File: config.mk
export PLATFORM = asap7
export DESIGN_NAME = game_round_ctrl
export DESIGN_NICKNAME = d
export VERILOG_FILES = /design/src/rtl/game_round_ctrl.sv
export SDC_FILE = /design/constraint.sdc
export NUM_CORES = 1
export LEC_CHECK = 0
export ABC_AREA = 1
export BUFFER_PORTS_ARGS = -buffer_cell BUFx2_ASAP7_75t_R
export CORE_MARGIN = 2
export CORE_UTILIZATION = 48
export CORNER = BC
export CTS_BUF_LIST = BUFx4_ASAP7_75t_R BUFx8_ASAP7_75t_R BUFx16f_ASAP7_75t_R
export DETAILED_ROUTE_END_ITERATION = 8
export PLACE_DENSITY_LB_ADDON = 0.1
export SLEW_MARGIN = 25
export SYNTH_ARGS = -nofsm -noshare
export SYNTH_HDL_FRONTEND = slang
export SYNTH_SLANG_ARGS = --single-unit
File: constraint.sdc
# times in ps, capacitances in fF
create_clock -name clk -period 437 [get_ports clk]
set_clock_uncertainty 20 [all_clocks]
set_input_delay 87.4 -clock clk [delete_from_list [all_inputs] [get_ports clk]]
set_output_delay 87.4 -clock clk [all_outputs]
set_load 5 [all_outputs]
File: src/rtl/game_round_ctrl.sv
// game_round_ctrl: round and score engine for the door-guessing game.
// It runs in the VGA_CLK domain and generates pseudo-random correct doors,
// a per-round countdown, per-player life tracking and game-over detection
// for NUM_PLAYERS players.
// Optional feature macro: GAME_SPEEDUP_EN. When it is defined, each new round
// is one tick shorter than the last, down to a floor of one tick.
module game_round_ctrl #(
  parameter int          NUM_PLAYERS  = 2,
  parameter int          NUM_DOORS    = 4,
  parameter int          LIVES_INIT   = 3,
  parameter int          TICK_DIV     = 25_000_000,
  parameter int          ROUND_TICKS  = 10,
  parameter int          REVEAL_TICKS = 2,
  parameter logic [15:0] LFSR_SEED    = 16'hACE1,
  localparam int         DOOR_W       = $clog2(NUM_DOORS),
  localparam int         LIFE_W       = 3,
  localparam int         TIME_W       = 8
) (
  input  logic                          clk,
  input  logic                          reset,
  input  logic                          start,
  input  logic [NUM_PLAYERS*DOOR_W-1:0] player_pos,
  output logic [NUM_PLAYERS*DOOR_W-1:0] correct_door,
  output logic [NUM_PLAYERS*LIFE_W-1:0] lives,
  output logic [TIME_W-1:0]             time_left,
  output logic                          time_up,
  output logic                          game_over,
  output logic [NUM_PLAYERS-1:0]        alive_mask,
  output logic [7:0]                    round_num
);

  localparam int CNT_W     = (TICK_DIV > 1) ? $clog2(TICK_DIV) : 1;
  localparam int ALIVE_MIN = (NUM_PLAYERS > 1) ? 1 : 0;
  localparam logic [NUM_PLAYERS*LIFE_W-1:0] LIVES_ALL = {NUM_PLAYERS{LIFE_W'(LIVES_INIT)}};

  typedef enum logic [1:0] {
    IDLE,
    ROUND,
    REVEAL,
    GAME_OVER
  } state_t;

  state_t                        state;
  logic [15:0]                   lfsr;
  logic [CNT_W-1:0]              tick_cnt;
  logic [7:0]                    reveal_cnt;
  logic                          reveal_entry;
  logic                          tick;
  logic [NUM_PLAYERS*LIFE_W-1:0] lives_upd;
  logic [NUM_PLAYERS-1:0]        alive_upd;
  logic [NUM_PLAYERS-1:0]        alive_eff;
  logic                          game_end;
  logic [7:0]                    round_inc;
  logic [TIME_W-1:0]             load_ticks;
  logic [NUM_PLAYERS*DOOR_W-1:0] door_pick;

  // The low bits of the LFSR supply the doors: player i gets lfsr[i*DOOR_W +: DOOR_W]
  assign door_pick = lfsr[NUM_PLAYERS*DOOR_W-1:0];

  // The Galois LFSR (taps 16,14,13,11) free-runs every cycle, so the doors depend on when start arrives
  always_ff @(posedge clk or negedge reset) begin
    if (!reset) begin
      lfsr <= LFSR_SEED;
    end else begin
      lfsr <= {1'b0, lfsr[15:1]} ^ (lfsr[0] ? 16'hB400 : 16'h0000);
    end
  end

  // Tick strobe, reveal-time life update, and the end-of-game test that uses the updated lives
  always_comb begin
    tick = 1'b0;
    if ((state == ROUND || state == REVEAL) && tick_cnt == CNT_W'(TICK_DIV - 1)) begin
      tick = 1'b1;
    end
    lives_upd = lives;
    alive_upd = alive_mask;
    for (int i = 0; i < NUM_PLAYERS; i++) begin
      if (lives[i*LIFE_W +: LIFE_W] != '0 &&
          player_pos[i*DOOR_W +: DOOR_W] != correct_door[i*DOOR_W +: DOOR_W]) begin
        lives_upd[i*LIFE_W +: LIFE_W] = lives[i*LIFE_W +: LIFE_W] - LIFE_W'(1);
      end
      alive_upd[i] = (lives_upd[i*LIFE_W +: LIFE_W] != '0);
    end
    alive_eff = reveal_entry ? alive_upd : alive_mask;
    game_end  = ($countones(alive_eff) <= ALIVE_MIN);
    round_inc = (round_num == 8'hFF) ? round_num : round_num + 8'd1;
  end

`ifdef GAME_SPEEDUP_EN
  logic [7:0] round_eff;

  // The countdown shrinks by one tick per completed round, with a floor of one tick
  always_comb begin
    round_eff = reveal_entry ? round_inc : round_num;
    if (round_eff >= 8'(ROUND_TICKS - 1)) begin
      load_ticks = TIME_W'(1);
    end else begin
      load_ticks = TIME_W'(ROUND_TICKS) - round_eff;
    end
  end
`else
  assign load_ticks = TIME_W'(ROUND_TICKS);
`endif

  // Round sequencing FSM with registered outputs; the tick counter restarts on every state change
  always_ff @(posedge clk or negedge reset) begin
    if (!reset) begin
      state        <= IDLE;
      tick_cnt     <= '0;
      reveal_cnt   <= '0;
      reveal_entry <= 1'b0;
      correct_door <= '0;
      lives        <= LIVES_ALL;
      time_left    <= '0;
      time_up      <= 1'b0;
      game_over    <= 1'b0;
      alive_mask   <= '1;
      round_num    <= '0;
    end else begin
      reveal_entry <= 1'b0;
      case (state)
        IDLE: begin
          if (start) begin
            state        <= ROUND;
            tick_cnt     <= '0;
            correct_door <= door_pick;
            time_left    <= TIME_W'(ROUND_TICKS);
          end
        end
        ROUND: begin
          if (tick) begin
            tick_cnt <= '0;
            if (time_left <= TIME_W'(1)) begin
              state        <= REVEAL;
              time_left    <= '0;
              time_up      <= 1'b1;
              reveal_cnt   <= '0;
              reveal_entry <= 1'b1;
            end else begin
              time_left <= time_left - TIME_W'(1);
            end
          end else begin
            tick_cnt <= tick_cnt + CNT_W'(1);
          end
        end
        REVEAL: begin
          if (reveal_entry) begin
            lives      <= lives_upd;
            alive_mask <= alive_upd;
            round_num  <= round_inc;
          end
          if (tick) begin
            tick_cnt <= '0;
            if (reveal_cnt == 8'(REVEAL_TICKS - 1)) begin
              time_up <= 1'b0;
              if (game_end) begin
                state     <= GAME_OVER;
                game_over <= 1'b1;
              end else begin
                state        <= ROUND;
                correct_door <= door_pick;
                time_left    <= load_ticks;
              end
            end else begin
              reveal_cnt <= reveal_cnt + 8'd1;
            end
          end else begin
            tick_cnt <= tick_cnt + CNT_W'(1);
          end
        end
        GAME_OVER: begin
          if (start) begin
            state        <= ROUND;
            tick_cnt     <= '0;
            reveal_cnt   <= '0;
            lives        <= LIVES_ALL;
            alive_mask   <= '1;
            round_num    <= '0;
            game_over    <= 1'b0;
            time_up      <= 1'b0;
            correct_door <= door_pick;
            time_left    <= TIME_W'(ROUND_TICKS);
          end
        end
        default: state <= IDLE;
      endcase
    end
  end

endmodule

File: asap7_excerpts/config.mk
# Some lines of asap7/config.mk
# A value set with ?= is a default, which the design's own settings replace.
export DONT_USE_CELLS          = *x1p*_ASAP7* *xp*_ASAP7*
export DONT_USE_CELLS          += SDF* ICG*
export IO_PLACER_H             ?= M4
export IO_PLACER_V             ?= M5
export MIN_ROUTING_LAYER       ?= M2
export MIN_CLK_ROUTING_LAYER   ?= M4
export MAX_ROUTING_LAYER       ?= M7
File: asap7_excerpts/tech.lef
# Some lines of asap7/lef/asap7_tech_1x_201209.lef
LAYER M2
  TYPE ROUTING ;
  DIRECTION HORIZONTAL ;
  WIDTH 0.018 ;
  PITCH 0.045 0.036 ;
END M2
LAYER M3
  TYPE ROUTING ;
  DIRECTION VERTICAL ;
  PITCH 0.036 ;
  WIDTH 0.018 ;
END M3
LAYER M4
  TYPE ROUTING ;
  DIRECTION HORIZONTAL ;
  PITCH 0.048 ;
  WIDTH 0.024 ;
END M4
LAYER M5
  TYPE ROUTING ;
  DIRECTION VERTICAL ;
  PITCH 0.048 ;
  WIDTH 0.024 ;
END M5
LAYER M6
  TYPE ROUTING ;
  DIRECTION HORIZONTAL ;
  PITCH 0.064 ;
  WIDTH 0.032 ;
END M6
LAYER M7
  TYPE ROUTING ;
  DIRECTION VERTICAL ;
  PITCH 0.064 ;
  WIDTH 0.032 ;
  TYPE ROUTING ;
  DIRECTION VERTICAL ;
END M7
# Some lines of asap7/lef/asap7sc7p5t_28_R_1x_220121a.lef
SITE asap7sc7p5t
  CLASS CORE ;
  SIZE 0.054 BY 0.270 ;
END asap7sc7p5t
File: asap7_excerpts/setRC.tcl
# Some lines of asap7/setRC.tcl
# Resistance in kohm and capacitance in fF, per um of wire. Final timing uses extracted values instead.
set_layer_rc -layer M2 -resistance 4.62311E-02 -capacitance 1.84542E-01
set_layer_rc -layer M3 -resistance 3.63251E-02 -capacitance 1.53955E-01
set_layer_rc -layer M4 -resistance 2.03083E-02 -capacitance 1.89434E-01
set_layer_rc -layer M5 -resistance 1.93005E-02 -capacitance 1.71593E-01
set_layer_rc -layer M6 -resistance 1.18619E-02 -capacitance 1.76146E-01
set_layer_rc -layer M7 -resistance 1.25311E-02 -capacitance 1.47030E-01
set_wire_rc -signal -resistance 3.23151E-02 -capacitance 1.73323E-01
set_wire_rc -clock -resistance 5.13971E-02 -capacitance 1.44549E-01
File: asap7_excerpts/cells.lib
/* An excerpt, not the whole library; the values are those that the flow read. It holds, for a
   selection of cell families, the type with the most total area after synthesis of run 1. It also
   covers part of the worst setup path after synthesis of run 1. Some of that path's arcs have their
   delay table, with only the index points near the path's slews and loads. Further tables are
   examples, with their first few index points only. Units and nominal conditions, the same in each
   file, are given once. Other cells, attributes and tables are omitted. */
/* asap7/lib/NLDM/asap7sc7p5t_INVBUF_RVT_FF_nldm_220122.lib.gz */
library (asap7sc7p5t_INVBUF_RVT_FF_nldm_211120) {
  delay_model : table_lookup;
  capacitive_load_unit (1,ff);
  leakage_power_unit : "1pW";
  time_unit : "1ps";
  voltage_unit : "1V";
  input_threshold_pct_fall : 50;
  input_threshold_pct_rise : 50;
  nom_temperature : 0;
  nom_voltage : 0.77;
  output_threshold_pct_fall : 50;
  output_threshold_pct_rise : 50;
  slew_lower_threshold_pct_fall : 10;
  slew_lower_threshold_pct_rise : 10;
  slew_upper_threshold_pct_fall : 90;
  slew_upper_threshold_pct_rise : 90;
  operating_conditions (PVT_0P77V_0C) {
    process : 1;
    temperature : 0;
    voltage : 0.77;
  }
  lu_table_template (delay_template_7x7_x1) {
    variable_1 : input_net_transition;
    variable_2 : total_output_net_capacitance;
  }
  cell (BUFx12f_ASAP7_75t_R) {
    area : 0.26244;
    pin (Y) {
      direction : output;
      function : "A";
      timing () {
        related_pin : "A";
        timing_sense : positive_unate;
        timing_type : combinational;
        cell_rise (delay_template_7x7_x1) {
          index_1 ("20, 40");
          index_2 ("11.52, 23.04");
          values ( \
            "17.655, 20.8807", \
            "21.0962, 24.3763" \
          );
        }
      }
    }
    pin (A) {
      direction : input;
      capacitance : 2.60175;
    }
  }
  cell (INVx1_ASAP7_75t_R) {
    area : 0.04374;
    leakage_power () {
      value : 32.6162;
    }
    pin (Y) {
      direction : output;
      function : "!A";
    }
    pin (A) {
      direction : input;
      capacitance : 0.683716;
    }
  }
  cell (INVx4_ASAP7_75t_R) {
    area : 0.08748;
    pin (Y) {
      direction : output;
      function : "!A";
      timing () {
        related_pin : "A";
        timing_sense : negative_unate;
        timing_type : combinational;
        cell_fall (delay_template_7x7_x1) {
          index_1 ("40, 80");
          index_2 ("2.88, 5.76");
          values ( \
            "8.92144, 12.7233", \
            "11.0377, 16.0549" \
          );
        }
      }
    }
    pin (A) {
      direction : input;
      capacitance : 2.5933;
    }
  }
}
/* asap7/lib/NLDM/asap7sc7p5t_OA_RVT_FF_nldm_211120.lib.gz */
library (asap7sc7p5t_OA_RVT_FF_nldm_211120) {
  lu_table_template (delay_template_7x7_x1) {
    variable_1 : input_net_transition;
    variable_2 : total_output_net_capacitance;
  }
  cell (OAI21x1_ASAP7_75t_R) {
    area : 0.11664;
    leakage_power () {
      value : 91.5746;
    }
    pin (Y) {
      direction : output;
      function : "(!A1 * !A2) + (!B)";
      timing () {
        related_pin : "A2";
        timing_sense : negative_unate;
        timing_type : combinational;
        cell_fall (delay_template_7x7_x1) {
          index_1 ("10, 20");
          index_2 ("5.76, 11.52");
          values ( \
            "17.3292, 28.7951", \
            "19.3591, 30.8321" \
          );
        }
      }
    }
    pin (A1) {
      direction : input;
      capacitance : 1.23921;
    }
    pin (A2) {
      direction : input;
      capacitance : 1.07892;
    }
    pin (B) {
      direction : input;
      capacitance : 1.37889;
    }
  }
}
/* asap7/lib/NLDM/asap7sc7p5t_SIMPLE_RVT_FF_nldm_211120.lib.gz */
library (asap7sc7p5t_SIMPLE_RVT_FF_nldm_250407) {
  lu_table_template (delay_template_7x7) {
    variable_1 : input_net_transition;
    variable_2 : total_output_net_capacitance;
  }
  cell (NAND2x1_ASAP7_75t_R) {
    area : 0.08748;
    cell_leakage_power : 73.0228;
    leakage_power () {
      value : 73.0228;
    }
    pin (Y) {
      direction : output;
      function : "(!A) + (!B)";
    }
    pin (A) {
      direction : input;
      capacitance : 1.07898;
    }
    pin (B) {
      direction : input;
      capacitance : 1.08055;
    }
  }
  cell (NAND2x2_ASAP7_75t_R) {
    area : 0.1458;
    pin (Y) {
      direction : output;
      function : "(!A) + (!B)";
      timing () {
        related_pin : "A";
        timing_sense : negative_unate;
        timing_type : combinational;
        cell_rise (delay_template_7x7) {
          index_1 ("20, 40, 80");
          index_2 ("1.44, 2.88, 5.76");
          values ( \
            "12.2252, 14.6549, 18.7669", \
            "16.3774, 19.5022, 24.8643", \
            "22.4811, 26.5498, 33.5988" \
          );
        }
      }
    }
    pin (A) {
      direction : input;
      capacitance : 2.09909;
    }
    pin (B) {
      direction : input;
      capacitance : 2.22176;
    }
  }
  cell (NOR2x1_ASAP7_75t_R) {
    area : 0.08748;
    cell_leakage_power : 45.8729;
    leakage_power () {
      value : 45.8729;
    }
    pin (Y) {
      direction : output;
      function : "(!A * !B)";
    }
    pin (A) {
      direction : input;
      capacitance : 1.08944;
    }
    pin (B) {
      direction : input;
      capacitance : 1.10419;
    }
  }
}
/* asap7/lib/NLDM/asap7sc7p5t_SEQ_RVT_FF_nldm_220123.lib */
library (asap7sc7p5t_SEQ_RVT_FF_nldm_220123) {
  lu_table_template (delay_template_7x7) {
    variable_1 : input_net_transition;
    variable_2 : total_output_net_capacitance;
  }
  power_lut_template (passive_power_template_7x1) {
    variable_1 : input_transition_time;
  }
  cell (DFFASRHQNx1_ASAP7_75t_R) {
    area : 0.37908;
    leakage_power () {
      value : 190.671;
    }
    pin (QN) {
      direction : output;
      function : "IQN";
      timing () {
        related_pin : "CLK";
        timing_sense : non_unate;
        timing_type : rising_edge;
        cell_rise (delay_template_7x7) {
          index_1 ("5, 10, 20");
          index_2 ("2.88, 5.76, 11.52, 23.04");
          values ( \
            "46.3054, 55.9834, 72.4464, 103.23", \
            "47.8334, 57.5094, 74.0094, 104.727", \
            "50.5411, 60.2201, 76.7139, 107.432" \
          );
        }
      }
    }
    pin (CLK) {
      direction : input;
      capacitance : 0.503152;
      internal_power () {
        when : "(!D * !RESETN * !SETN * !QN)";
        rise_power (passive_power_template_7x1) {
          index_1 ("5, 10");
          values ( \
            "0.3345, 0.32966" \
          );
        }
      }
    }
    pin (D) {
      direction : input;
      capacitance : 0.623429;
    }
    pin (RESETN) {
      direction : input;
      capacitance : 0.802909;
    }
    pin (SETN) {
      direction : input;
      capacitance : 1.16446;
    }
    ff (IQN,IQNN) {
      clear : "!SETN";
      clocked_on : "CLK";
      next_state : "!D";
      preset : "!RESETN";
    }
  }
}
Yosys cells after proc, flatten, opt, wreduce, memory -nomap -nowiden --
Index checks and enable logic that the tools add are counted.
Word-level totals: register bits after elaboration 82, logic and storage cells 118, output and inout port bits 30, bits of input ports 7
Operators by class: add/sub/neg operators 7, magnitude comparators 2, bitwise gates (word level) 1, muxes and demuxes 54, eq/ne operators 19, reduce and logical (&&, ||, !) cells 23
Operators by type and width (number):
- 8-bit 2-to-1 mux | 13
- 25-bit 2-to-1 mux | 2
- 25-bit case mux with 2 select lines | 1
- 8-bit case mux with 3 select lines | 2
- 25-bit by 1-bit adder with 25-bit output, second input constant | 1
- 25-bit == test, second input constant | 1
- 5-bit AND reduction | 4
- 8-bit by 1-bit adder with 8-bit output, second input constant | 2
- 16-bit 2-to-1 mux | 1
- 2-bit 2-to-1 mux | 8
- 4-bit 2-to-1 mux | 4
- 2-bit inequality test, second input constant | 8
- 8-bit case mux with 2 select lines | 1
- 15-bit by 16-bit bitwise XOR with 16-bit output | 1
- 3-bit nonzero test | 5
- 1-bit 2-to-1 mux | 12
- 6-bit 2-to-1 mux | 2
- 6-bit case mux with 2 select lines | 1
- 6-bit AND reduction | 2
- 8-bit by 1-bit == test with 1-bit output, second input constant | 1
- 8-bit == test, second input constant | 1
- 8-bit by 1-bit less-or-equal comparator with 1-bit output, second input constant | 1
- 4-bit case mux with 2 select lines | 1
- 8-bit by 1-bit subtractor with 8-bit output, second input constant | 1
- 20 further kinds | 30

Depth between registers and ports, before layout --
Gate-level depths: netlist of run 1.
depth after elaboration 11, mapped depth 11, mapped depth without buffers 10

Worst setup path after synthesis of run 1 --
No wires, ideal clock.
kind flip-flop to flip-flop, start point register tick_cnt[14], end point register time_left[4], stages on the path, launching flop included 12, path buffers 1, path slack 193.6 ps, arrival 208.4 ps, required time 402.0 ps, library setup time 15.0 ps, period minus slack after synthesis 243.4 ps, cells stage by stage DFFASRHQNx1 -> INVx4 -> NAND2x1 -> NOR2x1 -> NAND2x1 -> NOR2x2 -> NAND2x2 -> OAI21x1 -> NAND2x2 -> BUFx12f -> OAI21x1 -> NAND2x2
On the way: longest elaborated chain between the ends 5, elaborated cells between the ends (all ways) 6, those cells by class eq/ne: 3; mux: 1; reduce/logical: 2
RTL lines:
- start, declared | line 45 | logic [CNT_W-1:0] tick_cnt;
- start signal, assigned | line 143 | tick_cnt <= tick_cnt + CNT_W'(1);
- start signal, assigned | line 168 | tick_cnt <= tick_cnt + CNT_W'(1);
- 25-bit == test * | line 72 | if ((state == ROUND || state == REVEAL) && tick_cnt == CNT_W'(TICK_DIV - 1)) begin
- 1-bit logical AND * | line 72
- 1-bit 2-to-1 mux * | line 72
- 2-bit inequality test (no line)
- 5-bit AND reduction (no line) *
- end signal, assigned | line 127 | time_left <= TIME_W'(ROUND_TICKS);
- end signal, assigned | line 140 | time_left <= time_left - TIME_W'(1);
- end signal, assigned | line 162 | time_left <= load_ticks;
- end, declared | line 25 | output logic [TIME_W-1:0] time_left,
Every way passes the cells marked *; elsewhere a longest branch is shown, timed or not. A chain may end at the register's enable or synchronous reset.

Final worst setup path of run 1 --
start point register state[0], end point register time_left[4]
On the way: longest elaborated chain between the ends 6, elaborated cells between the ends (all ways) 15, those cells by class eq/ne: 8; mux: 2; reduce/logical: 5
RTL lines:
- start, declared | line 43 | state_t state;
- start signal, assigned | line 108 | state <= IDLE;
- start signal, assigned | line 124 | state <= ROUND;
- start signal, assigned | line 134 | state <= REVEAL;
- 2-bit by 1-bit == test with 1-bit output / 2-bit == test (equally long branches) | line 72, 121
- 1-bit logical OR | line 72
- 1-bit logical AND | line 72
- 1-bit 2-to-1 mux | line 72
- 2-bit inequality test (no line)
- 5-bit AND reduction (no line)
Several ways; a longest one is shown, not always the timed one.

The excerpt's cells in the synthesized netlist of run 1 --
Cells by type:
- DFFASRHQNx1 | number 82, total area 31.085 um2
- OAI21x1 | number 59, total area 6.882 um2
- NAND2x1 | number 68, total area 5.949 um2
- NOR2x1 | number 43, total area 3.762 um2
- INVx1 | number 82, total area 3.587 um2
- NAND2x2 | number 14, total area 2.041 um2
- BUFx12f | number 1, total area 0.262 um2
- INVx4 | number 1, total area 0.087 um2
- types not in the excerpt (28) | number 215, total area 24.990 um2
- total | number 565, total area 78.645 um2

Cell delays on the worst setup path before layout of run 1 --
No wires, ideal clock.
Start of the path: kind flip-flop to flip-flop, clock arrival at the launching flip-flop 0.0 ps
Arcs:
- DFFASRHQNx1 | arc CLK -> QN, transitions rise -> rise, input slew 0.0 ps, load capacitance 5.83 fF, cell delay 54.7 ps, output arrival 54.7 ps
- INVx4 | arc A -> Y, transitions rise -> fall, input slew 44.2 ps, load capacitance 3.48 fF, cell delay 10.0 ps, output arrival 64.6 ps
- NAND2x1 | arc B -> Y, transitions fall -> rise, input slew 12.9 ps, load capacitance 1.10 fF, cell delay 9.7 ps, output arrival 74.3 ps
- NOR2x1 | arc B -> Y, transitions rise -> fall, input slew 17.5 ps, load capacitance 1.08 fF, cell delay 9.6 ps, output arrival 83.9 ps
- NAND2x1 | arc B -> Y, transitions fall -> rise, input slew 11.9 ps, load capacitance 2.23 fF, cell delay 12.7 ps, output arrival 96.6 ps
- NOR2x2 | arc B -> Y, transitions rise -> fall, input slew 19.0 ps, load capacitance 4.73 fF, cell delay 14.0 ps, output arrival 110.6 ps
- NAND2x2 | arc B -> Y, transitions fall -> rise, input slew 20.3 ps, load capacitance 3.75 fF, cell delay 14.4 ps, output arrival 125.0 ps
- OAI21x1 | arc A2 -> Y, transitions rise -> fall, input slew 19.6 ps, load capacitance 6.02 fF, cell delay 19.8 ps, output arrival 144.8 ps
- NAND2x2 | arc B -> Y, transitions fall -> rise, input slew 31.8 ps, load capacitance 7.37 fF, cell delay 23.1 ps, output arrival 167.9 ps
- BUFx12f | arc A -> Y, transitions rise -> rise, input slew 29.5 ps, load capacitance 13.03 fF, cell delay 19.7 ps, output arrival 187.6 ps
- OAI21x1 | arc A1 -> Y, transitions rise -> fall, input slew 11.8 ps, load capacitance 2.04 fF, cell delay 9.7 ps, output arrival 197.3 ps
- NAND2x2 | arc A -> Y, transitions fall -> rise, input slew 21.4 ps, load capacitance 0.62 fF, cell delay 11.1 ps, output arrival 208.4 ps
At the end point: arrival 208.4 ps, required time 402.0 ps, path slack 193.6 ps

==> impl_metrics.toml, run 1 <==
[run_status]
status = "finished clean"

[floorplan]
boundaryPins = 37
fp.dieW_um = 16.8
initial_core_util_pct = 49.7
rows = 46
coreArea_um2 = 158
fp.dieH_um = 16.8
die-area_um2 = 282

[sta]
layout_setup_ws_ps = 123
final.period_utilization_pct = 71.9
slew_viol_final = 0
hold_viol_final = 0
fmax_ghz = 3.18
tightest_slew_ps = 178
finalSetupTns_ps = 0
period_needed_ps = 314
slew_headroom_pct = 44.5
rsz0062_at_grt = "false"
finalSetupViolCount = 0

[power_and_ir_drop]
p_per_area_nw_per_um2 = 11500
ir_worst_vdd_uv = 3180
p_leak_nw = 43.9

[grt]
grt_usage_pct = 6.50
grt.overflow.total = 0
grt_pass1_vias = 4735
grt_first_pass_wirelength_um = 2380
grt_max_degree = 47

[synth]
yosysWarningCount = 1
ys.flop_type = "DFFASRHQNx1"
seq_area_frac_synth_pct = 39.5
ys_ff_latch = 82
synthDistinctLibCells = 36
synthArstFlopShare_pct = 100
syn_area_per_cell_um2 = 0.139
synth.area.top_cells = "DFFASRHQNx1, OAI21x1, NAND2x1"
synth_top_area_cell = "DFFASRHQNx1"
netlist_area_um2 = 78.6
ys_top_cells_by_count = "DFFASRHQNx1, INVx1, NAND2x1"
synth_top_area_share_pct = 39.5
syn-instance-count = 565

[routing]
vias = 5079
wl_per_cell_um = 1.87
wl_um = 1460
drtPass1Iterations = 3
ant_nets = 0
vias_per_cell = 6.52
drc = 0
drt_iter0_drc = 133

[cts]
ctsHoldBuffers = 0
post_cts_resized = 0
cts.sink_count = 82
clock_latency_ps = 51
cts-buffers-inserted = 9
h-tree-depth = 3
cts_buffer_depth = 2
clock_tree.root_cell = "BUFx4"
cts_setup_buffers = 0
cts_tree = "built"
path_clk_slew_ps = 24

[setup_path]
crit_arrival_ps = 331
critical_path_peak_fanout = 13
cp.required_ps = 454
end_kind = "flop"
critPathKind = "flop to flop"
start_kind = "flop"

[place]
dp_cells = 763
numPortBuffers = 36
gp_congestion = 0.560
dpl_worst_slack_ps = 124
postPlaceCellArea_um2 = 86.2
hpwlAfterDp_um = 1150

[layout]
drive_gt1_share_pct = 23.4
nNetsFinal = 689
fin_cells = 779
antenna-diode-count = 0
design_area_um2 = 89.1
area_growth_pct = 13.2

[hold_path]
min_path_type = "flop to flop"

[flow_run]
max_cap_violations = 0
[where the power goes]
part,switching [W],internal (W),total (W)
Clock,0.000128,0.0000675,0.000196
Combinational,0.000388,0.000170,0.000558
Sequential,0.0000391,0.000234,0.000273
[worst max-delay path: stages, from the launching register on]
cell and delay [ps]:
DFFASRHQNx1 57, INVx2 18, NOR2x1 51, NOR2x2 29, AND2x4 29, AOI21x1 57, NAND3x1 19, NAND2x2 10
[layout make-up]
cell class	count	area (um2)
Timing Repair Buffer	38	2.80
Fill cell	862	69.2
Inverter	94	4.37
Tap cell	92	2.68
Clock buffer	9	0.919
Clock inverter	7	1.90
Multi-Input combinational cell	375	41.7
Sequential cell	82	31.1
Tie cell	82	3.59
[metrics by stage]
stage	hold WS, ps	total power (W)	utilization [%]
6_report	11.2	0.00103	56.3
3_5_place_dp	11.1	0.000839	54.5
2_1_floorplan	10.8	0.000771	-
4_1_cts	11.4	0.00103	56.3
3_3_place_gp	11.0	0.000835	54.5
5_1_grt	12.4	0.00107	56.3
[flip-flops by register name, indices dropped and copies added (netlist names)]
| name | flops |
|---|---|
| lfsr | 16 |
| reveal_entry | 1 |
| game_over | 1 |
| time_left | 8 |
| state | 2 |
| reveal_cnt | 8 |
| alive_mask | 2 |
| lives | 6 |
| time_up | 1 |
| correct_door | 4 |
| tick_cnt | 25 |
| round_num | 8 |
[logic make-up after synthesis]
| group | synth area share (%) |
|---|---|
| and+or+nand+nor | 29.0 |
| AOI/OAI and AO/OA | 18.9 |
| buffers and inverters | 7.38 |
| DFF | 39.5 |
| xor gates and xnor gates | 5.10 |
| other | 0.0556 |
[final timing paths]
kind | from | to | slack, ps | cells after the start
setup / recovery | state[0] | time_left[4] | 123 | 7
hold / removal | lfsr[4] | lfsr[3] | 11 | 1
setup reg to reg | state[0] | time_left[4] | 123 | 7
hold reg to reg | lfsr[4] | lfsr[3] | 11 | 1
max in group asynchronous | reset | tick_cnt[13] | 264 | 2
min in group asynchronous | reset | reveal_cnt[5] | 40 | 1
[layer usage]
layer	global-route usage (%)	up-vias	part of all wire, %	routed length (um)
M7	0	-	0	0
M6	0	0	0	0
M5	1.32	0	1.2	18
M4	1.82	17	7.7	112
M3	12.2	209	48	697
M2	16.3	2893	43	631
M1	-	1960	-	-
[cells in the final DEF (no fill, tap or decap), types with 5 or more instances in the layout]
master	synthesis	layout
DFFASRHQNx1	82	82
AO21x1	31	31
AO32x1	5	5
AOI21x1	16	16
NAND3x1	22	22
XOR2x2	20	20
OAI22x1	6	6
AND4x1	6	6
AND2x2	23	23
NOR2x1	43	43
BUFx4	0	9
XNOR2x2	5	5
NAND2x2	14	14
OAI21x1	59	59
NAND2x1	68	68
INVx2	7	7
NOR2x2	9	9
AND3x1	17	17
BUFx2	4	36
TIEHIx1	1	82
OA21x2	11	11
INVx1	82	82
No activity file was read; power rests on OpenSTA's default activity.
==> run 2, diff against run 1 <==
- clock period: 437 -> 260 ps (I/O delays scaled with it)
==> run 2 against run 1 <==
  * Total power increased by 70%
  * Via count increased by 3.1%
  * Wire length increased by 2.4%
  * Count of clock-buffer cells in the layout increased by 2
  * Sequential share of layout area decreased by 0.43 points
  * Worst hold slack got worse by 0.87 ps
  * First-iteration DRC count decreased by 43%
  * Critical path depth increased by 1
  * Fmax increased by 28%
  * Sequential power increased by 67%
  * Register-to-register slack got worse by 110 ps
  * Critical path type unchanged
  * Largest cell class unchanged
  * Highest routed layer unchanged
==> impl_metrics.toml, run 2 (synthesized netlist as in run 1, its figures left out) <==
[layout]
area_growth_pct = 14.7
drive_gt1_share_pct = 26.1
nNetsFinal = 715
fin_cells = 804
top_regs = "tick_cnt x25, lfsr x16"
antenna-diode-count = 0
largest_reg_flops = 25
max_flop_register = "tick_cnt"
layout_common_cells = "INVx1, DFFASRHQNx1, TIEHIx1"

[power_and_ir_drop]
ir_worst_vdd_uv = 5660
p_per_area_nw_per_um2 = 19300
p_leak_nw = 46.6

[routing]
wl_m3_um = 711
vias_per_cell = 6.51
drc = 0
wl_per_cell_um = 1.86
drt-m2-wl_um = 628
vias = 5237
wl_um = 1500
drtPass1Iterations = 4
drt_iter0_drc = 76
routed.top_layer = "M5"
ant_nets = 0
m4RoutedLength_um = 128

[place]
hpwlAfterDp_um = 1170
gp_congestion = 0.566
dp_cells = 784
numPortBuffers = 36

[sta]
slew_headroom_pct = 76.3
period_needed_ps = 245
tightest_slew_ps = 76.0
hold_viol_final = 0
slew_viol_final = 0
finalSetupViolCount = 0
rsz0062_at_grt = "false"
fmax_ghz = 4.08
finalSetupTns_ps = 0
final.period_utilization_pct = 94.3

[floorplan]
coreArea_um2 = 158
boundaryPins = 37
die-area_um2 = 282
initial_core_util_pct = 49.7
fp.dieH_um = 16.8
fp.dieW_um = 16.8
rows = 46

[setup_path]
worstReg2RegStart = "tick_cnt[0]"
critical_path_peak_fanout = 8
start_kind = "flop"
cp.required_ps = 274
worstSetupStartpoint = "tick_cnt[0]"
crit_arrival_ps = 259
critPathKind = "flop to flop"
end_kind = "flop"
reg2reg_depth = 8

[cts]
cts-buffers-inserted = 9
clock_latency_ps = 49
post_cts_resized = 0
clock_tree.root_cell = "BUFx4"
cts_buffer_depth = 2
cts.sink_count = 82
cts_tree = "built"
path_clk_slew_ps = 19
h-tree-depth = 3

[hold_path]
min_path_type = "flop to flop"
min_from = "lfsr[5]"
hold_depth = 1

[flow_run]
max_cap_violations = 0

[grt]
grt_usage_pct = 6.59
grt.overflow.total = 0
grt_first_pass_wirelength_um = 2430
grt_max_degree = 35
grt_pass1_vias = 4875

[run_status]
status = "finished clean"
-- run 2: cell types whose count changed in the layout (fill, tap and decap cells not counted), sizes merged --
| cell | before | now |
|---|---|---|
| BUF | 47 | 75 |
| CKINVDC | 5 | 0 |
| INV | 96 | 98 |
-- run 2: what timing repair did --
item,CTS,global route
endpoints found under the setup margin,0,6
hold buffers,3,0
endpoints found under the hold margin,14,0
setup buffers,0,2
-- run 2: final timing paths --
path,end,slack [ps]
worst min-delay path,lfsr[4],10
worst max-delay path,reveal_cnt[3],15
worst max register to register,reveal_cnt[3],15
worst min register to register,lfsr[4],10
max in group asynchronous,lfsr[10],137
min in group asynchronous,correct_door[1],13
-- run 2: metrics by stage --
| stage | utilization (%) | setup WS, ps | hold WS (ps) | area [um2] | total power, W |
|---|---|---|---|---|---|
| after floorplan | - | 16.6 | 6.21 | 82.2 | 0.00130 |
| after global placement | 55.7 | 15.8 | 11.1 | 88.1 | 0.00144 |
| after detailed placement | 55.7 | 12.0 | 11.5 | 88.1 | 0.00145 |
| after CTS | 56.8 | 8.66 | 10.1 | 89.9 | 0.00174 |
| after global routing | 57.0 | 6.16 | 10.1 | 90.2 | 0.00182 |
| final | 57.0 | 14.8 | 10.3 | 90.2 | 0.00174 |
-- run 2: final cells by class --
class | count | area (um2)
Timing Repair Buffer | 64 | 5.21
Clock inverter | 4 | 0.335
Sequential cell | 82 | 31.1
Tie cell | 82 | 3.59
Fill cell | 892 | 68.1
Inverter | 94 | 4.37
Clock buffer | 11 | 1.20
Tap cell | 92 | 2.68
Multi-Input combinational cell | 375 | 41.7
-- run 2: routing by layer --
layer | up-vias | track usage (%)
M1 | 2010 | -
M2 | 2948 | 15.9
M3 | 258 | 12.6
M4 | 21 | 1.78
M5 | 0 | 1.89
M6 | 0 | 0
M7 | - | 0
-- run 2: critical path, cell delays in order (launching register included) --
cell	delay (ps)
DFFASRHQNx1	58
NOR2x2	22
NAND2x1	22
NOR2x1	14
NAND2x1	13
OAI21x1	15
NAND3x1	40
OAI21x1	15
OAI21x1	8
-- run 2: power by group --
| part | switching [W] | leakage, nW | internal (W) |
|---|---|---|---|
| sequential | 0.0000624 | 8.53 | 0.000394 |
| clock | 0.000173 | 1.16 | 0.000119 |
| combinational | 0.000667 | 36.9 | 0.000327 |
==> run 3, diff against run 2 <==
--- a/config.mk
+++ b/config.mk
@@ -14,4 +14,5 @@
 export DETAILED_ROUTE_END_ITERATION = 8
 export PLACE_DENSITY_LB_ADDON = 0.1
+export SETUP_SLACK_MARGIN = 30.0
 export SLEW_MARGIN = 25
 export SYNTH_ARGS = -nofsm -noshare
==> constraint.sdc (replaced) <==
# times in ps, capacitances in fF
create_clock -name clk -period 260 [get_ports clk]
set_clock_uncertainty 20 [all_clocks]
set_input_delay 13 -clock clk [delete_from_list [all_inputs] [get_ports clk]]
set_output_delay 13 -clock clk [all_outputs]
set_load 5 [all_outputs]
==> run 3 against run 2 <==
  * Combinational power grew 11%
  * Sequential cell count unchanged
  * Critical path depth increased by 1
  * Sequential power decreased by 1%
  * First-iteration DRC count increased by 130%
  * Cell count grew 5.2%
  * Cell area up 5.4%
  * Fmax grew 5.7%
  * Sequential share of layout area shrank 1.8 points
==> impl_metrics.toml, run 3 (synthesized netlist as in run 1, its figures left out) <==
[sta]
finalSetupViolCount = 0
final.period_utilization_pct = 89.2
slew_viol_final = 0
slew_headroom_pct = 60.8
rsz0062_at_grt = "true"
finalSetupTns_ps = 0
hold_viol_final = 0
fmax_ghz = 4.31
period_needed_ps = 232
tightest_slew_ps = 126
whs_ps = 2.75

[grt]
grt.overflow.total = 0
grt_first_pass_wirelength_um = 2530
grt_usage_pct = 6.87
grt_pass1_vias = 5122
grt_max_degree = 33

[floorplan]
coreArea_um2 = 158
fp.dieH_um = 16.8
initial_core_util_pct = 49.7
fp.dieW_um = 16.8
die-area_um2 = 282
boundaryPins = 37
rows = 46

[routing]
drtPass1Iterations = 2
vias = 5477
drt_iter0_drc = 178
drc = 0
wl_per_cell_um = 1.84
ant_nets = 0
vias_per_cell = 6.47
wl_um = 1550

[layout]
largest_reg_flops = 25
nNetsFinal = 756
top_regs = "tick_cnt x25, lfsr x16"
layout_common_cells = "DFFASRHQNx1, TIEHIx1, INVx1"
drive_gt1_share_pct = 32.0
max_flop_register = "tick_cnt"
antenna-diode-count = 0
area_growth_pct = 20.9
fillers = 878

[setup_path]
cp.required_ps = 276
slowest_delay_ps = 51
crit_arrival_ps = 248
start_kind = "flop"
worstPathCellList = "INVx3, NAND2x2, NOR2x1, NAND2x1, NOR2x2, AOI21x1, AOI21x1, NAND3x1, NAND2x2"
end_kind = "flop"
critical_path_peak_fanout = 7
crit_slowest_cell = "DFFASRHQNx1"
critPathKind = "flop to flop"

[place]
gp_congestion = 0.569
hpwlAfterDp_um = 1160
numPortBuffers = 36

[cts]
cts.sink_count = 82
path_clk_slew_ps = 23
cts_tree = "built"
clock_latency_ps = 50
h-tree-depth = 3
cts-buffers-inserted = 9
clock_tree.root_cell = "BUFx4"
cts_buffer_depth = 2

[power_and_ir_drop]
ir_worst_vdd_uv = 4940
p_per_area_nw_per_um2 = 19600
p_leak_nw = 52.0

[hold_path]
min_path_type = "input port to asynchronous set/reset pin"

[flow_run]
max_cap_violations = 0

[run_status]
status = "finished clean"
[run 3: cell count changes in the layout (fill, tap and decap cells not counted), moves of 2 or more]
cell    change
INVx2       +5
BUFx2      +10
AND2x4      +2
BUFx4f      +4
BUFx6f      +2
INVx1       -7
BUFx3      +25
AND2x2      -2
INVx4       +2
NOR2x2      +4
INVx5       +2
NOR2x1      -4
[run 3: through the flow]
step	cell area, um2	total power [W]	worst slack, ps	instances	util (%)
floorplan	82.4	0.00131	16.6	646	-
global placement	88.3	0.00145	15.1	783	55.8
detailed placement	88.3	0.00146	11.3	783	55.8
CTS	94.1	0.00184	29.5	841	59.5
global route	95.1	0.00193	22.9	846	60.1
finish	95.1	0.00187	28.0	846	60.1
[run 3: cell type report]
cell class	count	area (um2)	area share [%]
well taps	92	2.68	2.82
repair buffers	105	8.88	9.34
clock inverters	7	1.15	1.21
inverters	94	4.52	4.75
flip-flops and latches	82	31.1	32.7
multi-input cells	375	42.3	44.4
clock buffers	9	0.919	0.966
tie cells	82	3.59	3.77
[run 3: worst paths after layout]
path | start | endpoint | slack [ps] | cells past startpoint
worst max-delay path | tick_cnt[22] | time_left[6] | 28 | 9
worst min-delay path | reset | lives[2] | 3 | 5
worst max register to register | tick_cnt[22] | time_left[6] | 28 | 9
worst min register to register | lfsr[4] | lfsr[3] | 11 | 1
max in group asynchronous | reset | lfsr[5] | 154 | 5
min in group clk | start | game_over | 3 | 6
[run 3: timing repair]
item | 4_1_cts | 5_1_grt
resized for setup | 4 | 15
setup buffers | 29 | 5
endpoints found under the hold margin | 50 | 0
pin swaps | 11 | 25
hold buffers | 13 | 0
endpoints found under the setup margin | 35 | 42
[run 3: report_power, final]
group / switching [W] / internal, W
logic: 0.000711 / 0.000393
clock network: 0.000204 / 0.000106
registers: 0.0000581 / 0.000393
[run 3: worst max-delay path: cells and delay by family (launching register included)]
family / cells / cell delay, ps
simple gates: 6 / 70
compound gates: 2 / 56
flops: 1 / 51
buf+inv: 1 / 15
[run 3: routing by layer]
metal,wire length (um),up-vias,share of wire [%],track usage (%)
M2,628,3096,40,16.4
M7,0,-,0,0
M6,0,0,0,0
M5,26,0,1.7,1.83
M3,761,265,49,13.5
M4,137,24,8.8,1.69
M1,-,2092,-,-
